--- src/rtl/systolic_feeder_2x2.sv ---
// Purpose: reads 2x2 A and B operands from single-port RAMs, then feeds skewed, zero-padded streams into a 2x2 systolic array.
// Latency: start -> done is 9+DRAIN_CYCLES cycles (LOAD 5, FEED 3, DRAIN, DONE 1); next start is accepted the cycle after done.
// Backpressure: none; the sequence runs at a fixed cadence, and start is ignored outside IDLE.
//
// Ports: clk/rst (sync, active high); start; ram_a_*/ram_b_* read ports (1-cycle read latency), ram_we tied low;
//        acc_clr pulse; a_row0/a_row1 west streams; b_col0/b_col1 north streams; feed_valid; busy; done.
module systolic_feeder_2x2 #(
    parameter int DATA_WIDTH   = 16,
    parameter int ADDR_WIDTH   = 4,
    parameter int A_BASE       = 0,
    parameter int B_BASE       = 0,
    parameter int DRAIN_CYCLES = 2
) (
    input  logic                  clk,
    input  logic                  rst,
    input  logic                  start,
    output logic                  ram_a_en,
    output logic [ADDR_WIDTH-1:0] ram_a_addr,
    input  logic [DATA_WIDTH-1:0] ram_a_do,
    output logic                  ram_b_en,
    output logic [ADDR_WIDTH-1:0] ram_b_addr,
    input  logic [DATA_WIDTH-1:0] ram_b_do,
    output logic                  ram_we,
    output logic                  acc_clr,
    output logic [DATA_WIDTH-1:0] a_row0,
    output logic [DATA_WIDTH-1:0] a_row1,
    output logic [DATA_WIDTH-1:0] b_col0,
    output logic [DATA_WIDTH-1:0] b_col1,
    output logic                  feed_valid,
    output logic                  busy,
    output logic                  done
);

    // cnt covers LOAD (0..4), FEED (0..2) and DRAIN (0..DRAIN_CYCLES-1).
    localparam int CNT_W = (DRAIN_CYCLES > 8) ? $clog2(DRAIN_CYCLES) : 3;

    typedef enum logic [2:0] {
        IDLE  = 3'd0,
        LOAD  = 3'd1,
        FEED  = 3'd2,
        DRAIN = 3'd3,
        DONE  = 3'd4
    } state_t;

    state_t                 state;
    logic [CNT_W-1:0]       cnt;
    logic [DATA_WIDTH-1:0]  a_reg [4];
    logic [DATA_WIDTH-1:0]  b_reg [4];
    logic [1:0]             slot;

    // RAM data lags the address by one cycle, so LOAD step cnt holds word cnt-1.
    assign slot   = cnt[1:0] - 2'd1;
    assign ram_we = 1'b0;

    // Every output is registered, so each branch drives the values for the
    // cycle that follows the transition it takes.
    always_ff @(posedge clk) begin
        if (rst) begin
            state      <= IDLE;
            cnt        <= '0;
            ram_a_en   <= 1'b0;
            ram_b_en   <= 1'b0;
            ram_a_addr <= '0;
            ram_b_addr <= '0;
            acc_clr    <= 1'b0;
            a_row0     <= '0;
            a_row1     <= '0;
            b_col0     <= '0;
            b_col1     <= '0;
            feed_valid <= 1'b0;
            busy       <= 1'b0;
            done       <= 1'b0;
            for (int i = 0; i < 4; i++) begin
                a_reg[i] <= '0;
                b_reg[i] <= '0;
            end
        end else begin
            ram_a_en   <= 1'b0;
            ram_b_en   <= 1'b0;
            ram_a_addr <= '0;
            ram_b_addr <= '0;
            acc_clr    <= 1'b0;
            a_row0     <= '0;
            a_row1     <= '0;
            b_col0     <= '0;
            b_col1     <= '0;
            feed_valid <= 1'b0;
            done       <= 1'b0;

            case (state)
                IDLE: begin
                    if (start) begin
                        state      <= LOAD;
                        cnt        <= '0;
                        busy       <= 1'b1;
                        ram_a_en   <= 1'b1;
                        ram_b_en   <= 1'b1;
                        ram_a_addr <= ADDR_WIDTH'(A_BASE);
                        ram_b_addr <= ADDR_WIDTH'(B_BASE);
                    end
                end

                LOAD: begin
                    if (cnt != '0) begin
                        a_reg[slot] <= ram_a_do;
                        b_reg[slot] <= ram_b_do;
                    end
                    if (cnt == CNT_W'(4)) begin
                        // First feed step only needs A[0][0] and B[0][0], both already held.
                        state      <= FEED;
                        cnt        <= '0;
                        feed_valid <= 1'b1;
                        a_row0     <= a_reg[0];
                        b_col0     <= b_reg[0];
                    end else begin
                        cnt <= cnt + CNT_W'(1);
                        if (cnt == CNT_W'(3)) begin
                            acc_clr <= 1'b1;
                        end else begin
                            ram_a_en   <= 1'b1;
                            ram_b_en   <= 1'b1;
                            ram_a_addr <= ram_a_addr + ADDR_WIDTH'(1);
                            ram_b_addr <= ram_b_addr + ADDR_WIDTH'(1);
                        end
                    end
                end

                FEED: begin
                    // Row-major registers: a_reg = {A00,A01,A10,A11}, b_reg = {B00,B01,B10,B11}.
                    if (cnt == CNT_W'(0)) begin
                        cnt        <= CNT_W'(1);
                        feed_valid <= 1'b1;
                        a_row0     <= a_reg[1];
                        a_row1     <= a_reg[2];
                        b_col0     <= b_reg[2];
                        b_col1     <= b_reg[1];
                    end else if (cnt == CNT_W'(1)) begin
                        cnt        <= CNT_W'(2);
                        feed_valid <= 1'b1;
                        a_row1     <= a_reg[3];
                        b_col1     <= b_reg[3];
                    end else begin
                        state <= DRAIN;
                        cnt   <= '0;
                    end
                end

                DRAIN: begin
                    if (cnt == CNT_W'(DRAIN_CYCLES - 1)) begin
                        state <= DONE;
                        cnt   <= '0;
                        done  <= 1'b1;
                    end else begin
                        cnt <= cnt + CNT_W'(1);
                    end
                end

                DONE: begin
                    state <= IDLE;
                    busy  <= 1'b0;
                end

                default: begin
                    state <= IDLE;
                    busy  <= 1'b0;
                end
            endcase
        end
    end

endmodule

--- config.mk ---
export PLATFORM = ihp-sg13g2
export DESIGN_NAME = systolic_feeder_2x2
export DESIGN_NICKNAME = d
export VERILOG_FILES = /design/src/rtl/systolic_feeder_2x2.sv
export SDC_FILE = /design/constraint.sdc
export NUM_CORES = 1
export LEC_CHECK = 0
export ABC_AREA = 1
export BUFFER_PORTS_ARGS = -buffer_cell sg13g2_buf_2
export CAP_MARGIN = 20
export CORE_MARGIN = 20
export CORE_UTILIZATION = 30
export CTS_BUF_LIST = sg13g2_buf_4
export DETAILED_ROUTE_END_ITERATION = 7
export PLACE_DENSITY = 0.45
export SKIP_LAST_GASP = 1
export SYNTH_ARGS = -nofsm -noshare
export SYNTH_HDL_FRONTEND = slang
export SYNTH_SLANG_ARGS = --single-unit
--- constraint.sdc ---
create_clock -name clk -period 2.83 [get_ports clk]
set_input_delay 0.283 -clock clk [delete_from_list [all_inputs] [get_ports clk]]
set_output_delay 0.283 -clock clk [all_outputs]
set_load 0.05 [all_outputs]
==> results of run 1 <==
## cell usage in the layout (no fill, tap or decap), drive strengths merged, types with 10 or more instances in the layout
master	count
buf	229
tiehi	211
a22oi	65
nor2	89
nor2b	35
nand2	119
o21ai	98
dfrbpq	211
mux2	32
nor3	10
inv	138
## power by group through the flow
stage	combinational [uW]	sequential (uW)	clock, uW
after CTS	741	4180	1600
after global routing	816	4180	1740
final	723	4180	1550
after global placement	742	4240	0
after detailed placement	739	4240	0
after floorplan	488	4260	0
## worst register-to-register path, stage by stage, from the launching register on
cell      delay, ps
dfrbpq_1        230
inv_1           100
nor3_1          210
nand2_2         130
nand2_2         140
buf_1           250
buf_1           280
mux2_1          220
## worst min-delay path by stage
stage	start	slack, ps	endpoint	depth (start not counted)
finish	start	120	ram_b_en	3
global route	start	90	ram_b_en	3
CTS	start	100	ram_b_en	3
detailed placement	ram_a_addr[0]	280	ram_a_addr[0]	1
global placement	ram_b_addr[0]	280	ram_b_addr[0]	1
floorplan	a_reg[0][0]	280	a_reg[0][0]	2
## routing by layer
| layer | global-route usage, % | vias up | wire length (um) |
|---|---|---|---|
| Metal3 | 10.13 | 65 | 15740 |
| Metal5 | 0 | - | 0 |
| Metal4 | 0 | 0 | 539 |
| Metal2 | 14.52 | 2833 | 17210 |
| Metal1 | - | 3460 | - |
## area by class of cell
type	instances	area, um2	area share, %
inverter	114	627.8	3.242
sequential	211	10340	53.38
tie	212	1539	7.946
multi-input combinational	465	4434	22.90
timing repair buffer	172	1455	7.515
clock buffer	57	827.4	4.273
clock inverter	24	143.3	0.7403
## cells by family (layout without fill, tap and decap cells)
family	count (synthesis)	in the layout	synth area share, %
XOR/XNOR	3	3	0.2723
flip-flops	211	211	64.63
AND/OR/NAND/NOR	260	260	13.40
other	2	212	0.09076
buffers and inverters	167	367	7.567
multiplexers	32	32	3.630
AO/OA/AOI/OAI	170	170	10.41
## stage by stage
step / cell area, um2 / hold slack, ps / utilization [%]
finish: 19360 / 122.8 / 37.06
global route: 19360 / 90.49 / 37.06
CTS: 19360 / 98.79 / 37.06
detailed placement: 18390 / 280.9 / 35.20
global placement: 18390 / 275.1 / 35.20
floorplan: 17520 / 276.8 / -
==> flow_summary.ini, run 1 <==
[run_status]
outcome = finished clean

[clocking]
cts_buffer_depth = 3
post-cts-setup-buffers = 0
root_buffer = buf_4
cts_buffers = 50
cts.sinks = 211
cts_resized = 0
clk_latency_ps = 390
cts_tree = built
cts_max_level = 3
clkTransAtPathRegs_ps = 40
hold_buffers = 0

[sta]
clock.fmax_mhz = 596.3
slew_violations = 0
period_needed_ps = 1677
slew_headroom_pct = 78.08
setup_tns_ps = 0
worst_pin_slew_ps = 549.5
fin_ws_ps = 1153
rsz0062_at_grt = false
setup_viol = 0
fin_skew_ps = 20.41
drv_fanout = 0
hold_violations = 0
period_share_pct = 59.26

[detailed_routing]
first_iter_violations = 200
dr.pass1.iters = 4
drc = 0
vias_per_cell = 5.066
ant_nets = 0
wl_per_cell_um = 26.69
wl_um = 33490
vias = 6358

[floorplan]
die_x_um = 270.9
core_area_um2 = 52250
io_pins = 114
die_y_um = 270.9
dieArea_um2 = 73390
rows = 60
n_tap_cell = 0
start_util_pct = 30.61

[synthesis]
synthMostInstantiatedCell = dfrbpq_1
syn_area_um2 = 16000
synth_flop_cell = dfrbpq_1
synth-seq-cells = 211
synth_common_cells = dfrbpq_1 (211), nand2_1 (113), inv_1 (110), o21ai_1 (98), nor2_1 (87)
synth_area_leaders = dfrbpq_1 (65%), o21ai_1 (5.6%), nand2_1 (5.1%)
ys_seq_area_share_pct = 64.63
synth_area_per_cell_um2 = 18.93
yosys.area.top_type_share_pct = 64.63
ys_warn_count = 1
yosysUniqueCellTypes = 28
synth_top_area_cell = dfrbpq_1
postSynthCellCount = 845

[critical_path]
crit_family = buffers and inverters
rr_startpoint = cnt[2]
reg2reg_depth = 7
endpoint = a_reg[3][0]
crit_required_ps = 3100
path_max_fanout = 7
cp_num_cells = 7
cp.buffers_inverters = 3
worstPathArrival_ps = 1950
path_class = flop to flop
cpMaxStageDelayCell = buf_1
r2r_end = a_reg[3][0]
r2r_slack_ps = 1150
cp-end-kind = flop
cpPeakStageDelay_ps = 280
path_cells = inv_1 > nor3_1 > nand2_2 > nand2_2 > buf_1 > buf_1 > mux2_1
cp-startpoint = cnt[2]
startpoint_type = flop

[power_and_ir_drop]
p_clk_share_pct = 24.0
total_power_uw = 6458
power_density_nw_per_um2 = 333.5
p_sw_share_pct = 21.13
peakVddDrop_mv = 7.520
p_seq_share_pct = 64.8
power_switching_uw = 1365
intPower_uw = 5091
p_leak_uw = 2.103
combPwrFrac_pct = 11.2

[final_layout]
n_fill_cell = 3417
n_antenna_cell = 0
area_growth_syn_to_layout_pct = 21.05
nNetsFinal = 1261
final_cell_count_no_fill = 1255
drive_gt1_share_pct = 17.69

[grt]
grt_max_degree = 9
first_global_vias = 6815
grt_use_total_pct = 6.054
grt_overflow = 0
antenna_found_initial = 0
grt_pass1_wl_um = 50080

[place]
place_inst = 1174
post-place-ws_ps = 1150
place.detailed.hpwl_um = 25080
gp_congestion = 0.4949
io_buffers = 112

[flow_run]
drv_cap = 0

[min_path]
hold_path_class = input pin to flop
(Power assumes the default switching activity.)
==> run 2: changes to the inputs <==
--- a/config.mk
+++ b/config.mk
@@ -5,7 +5,7 @@
 export SDC_FILE = /design/constraint.sdc
 export NUM_CORES = 1
 export LEC_CHECK = 0
-export ABC_AREA = 1
+export ABC_AREA = 0
 export BUFFER_PORTS_ARGS = -buffer_cell sg13g2_buf_2
 export CAP_MARGIN = 20
 export CORE_MARGIN = 20
==> constraint.sdc (replaced) <==
create_clock -name clk -period 1.8 [get_ports clk]
set_input_delay 0.18 -clock clk [delete_from_list [all_inputs] [get_ports clk]]
set_output_delay 0.18 -clock clk [all_outputs]
set_load 0.05 [all_outputs]
==> run 2 against run 1 <==
Clock skew is 6.3 ps lower; count of clock-buffer cells in the layout shrank 8; highest routed layer is now Metal5; critical path depth rose by 1; maximum frequency up 8.0%; design area grew 3.2%.
==> flow_summary.ini, run 2 <==
[detailed_routing]
wl_metal3_um = 16100
ant_nets = 0
drt-metal2-wl_um = 17930
first_iter_violations = 267
drc = 0
vias_per_cell = 5.037
dr.pass1.iters = 4
wl_metal4_um = 112
wl_per_cell_um = 25.60
wl_um = 34150
vias = 6719

[critical_path]
crit_family = buffers and inverters
worstPathArrival_ps = 1820
cp.buffers_inverters = 4
cp_num_cells = 8
cp-end-kind = flop
r2r_slack_ps = 250
reg2reg_depth = 8
cpPeakStageDelay_ps = 370
path_cells = buf_1 > buf_1 > nor2_1 > nand4_1 > buf_1 > nand2_1 > a21oi_1 > dlygate4sd3_1
rr_startpoint = cnt[0]
path_class = flop to flop
r2r_end = a_reg[3][12]
path_common_cell = buf_1
path_max_fanout = 8
startpoint_type = flop
cpMaxStageDelayCell = dlygate4sd3_1
crit_required_ps = 2070

[synthesis]
synth-seq-cells = 211
yosys.area.top_type_share_pct = 64.25
synthSimpleGateAreaFrac_pct = 14.02
synth-xor-area-share_pct = 0.5414
synth_comb_area_leader = simple AND/OR/NAND/NOR gates
synth_area_leaders = dfrbpq_1 (64%), nand2_1 (7.5%), o21ai_1 (5.8%)
yosysUniqueCellTypes = 30
synthMostInstantiatedCell = dfrbpq_1
ys_seq_area_share_pct = 64.25
synth_top_area_cell = dfrbpq_1
ys_warn_count = 1
synth_area_per_cell_um2 = 18.14
synth_flop_cell = dfrbpq_1
synth_common_cells = dfrbpq_1 (211), nand2_1 (166), o21ai_1 (103), inv_1 (99), nor2_1 (82)
syn_area_um2 = 16090
postSynthCellCount = 887
synthMuxAreaShare_pct = 0
synth_compound_area_share_pct = 12.72

[final_layout]
area_growth_syn_to_layout_pct = 24.15
final_cell_mix = dfrbpq_1 (211), tiehi (211), nand2_1 (166)
n_antenna_cell = 0
nNetsFinal = 1346
fin_area_um2 = 19980
drive_gt1_share_pct = 14.47

[floorplan]
die_y_um = 271.6
rows = 60
start_util_pct = 30.66
io_pins = 114
dieArea_um2 = 73760
n_tap_cell = 0
core_area_um2 = 52470
die_x_um = 271.6

[clocking]
cts_max_level = 3
clk_latency_ps = 380
clkTransAtPathRegs_ps = 50
root_buffer = buf_4
cts_buffers = 48
cts_resized = 0
cts_tree = built
cts.sinks = 211
cts_buffer_depth = 3

[place]
gp_congestion = 0.4882
io_buffers = 112
placed_area_um2 = 18560
place.detailed.hpwl_um = 25770

[sta]
worst_pin_slew_ps = 363.9
hold_violations = 0
clock.fmax_mhz = 643.8
period_needed_ps = 1553
period_share_pct = 86.30
setup_viol = 0
drv_fanout = 0
setup_tns_ps = 0
rsz0062_at_grt = false
fin_skew_ps = 14.11
slew_headroom_pct = 85.49
slew_violations = 0

[grt]
grt_overflow = 0
grt_max_degree = 9
first_global_vias = 7245
antenna_found_initial = 0
grt_pass1_wl_um = 51740
grt_use_total_pct = 6.115

[min_path]
hold_path_class = flop to flop
worstHoldStart = busy
whs_path_depth = 2
worstHoldEndpoint = busy

[run_status]
outcome = finished clean

[power_and_ir_drop]
peakVddDrop_mv = 6.201
power_density_nw_per_um2 = 459.9
p_leak_uw = 2.091

[flow_run]
drv_cap = 0
==> run 2: layout make-up <==
type	count	area, um2
Fill cell	3402	32500
Sequential cell	211	10340
Multi-Input combinational cell	508	4391
Timing Repair Buffer	231	2322
Tie cell	212	1539
Clock buffer	49	711.2
Inverter	99	538.9
Clock inverter	24	137.9
==> run 2: how the worst max path moves through the flow <==
stage               slack (ps)      from            to
global placement           240       rst     b_col0[7]
global route               140    cnt[0]  a_reg[3][12]
CTS                        230    cnt[0]  a_reg[3][12]
floorplan                  790  state[2]   a_reg[2][0]
detailed placement         270       rst     b_col0[9]
finish                     250    cnt[0]  a_reg[3][12]
==> run 2: power by group <==
group,internal [uW],switching [uW]
clock network,1040,1180
logic,161,354
registers,6410,29.9
==> run 2: repair_timing <==
| item | 4_1_cts | 5_1_grt |
|---|---|---|
| hold buffers | 32 | 3 |
| hold endpoints to repair | 89 | 8 |
| setup buffers | 0 | 0 |
==> run 2: logic make-up (layout without fill, tap and decap cells) <==
logic type | count (synthesis) | in the layout
AND/OR/NAND/NOR | 290 | 290
flip-flops | 211 | 211
buffers and inverters | 166 | 403
other | 2 | 212
AO/OA/AOI/OAI | 212 | 212
XOR/XNOR | 6 | 6
==> run 2: tightest hold or removal path, cell delays in order, from the launching register on <==
cell and delay [ps]:
dfrbpq_1 190, a21oi_1 50, nor2_1 30
==> run 2: per-stage QoR <==
stage                     hold WS [ps]  util (%)  power (uW)  setup slack (ps)  cells
final                            298.5     38.07        9187             246.6   1334
after global routing             317.5     38.07        9511             143.3   1334
after CTS                       0.5599     37.98        9247             233.2   1331
after detailed placement         288.2     35.36        7000             274.7   1226
after global placement           286.6     35.36        7002             241.8   1226
after floorplan                  275.6         -        6827             789.3   1097
==> run 2: metal layers <==
layer   GRT usage, %  vias to the layer above  share of wire (%)
Metal1             -                     3703                  -
Metal2         14.27                     2977                 53
Metal3         10.55                       37                 47
Metal4             0                        2               0.33
Metal5             0                        -              0.020
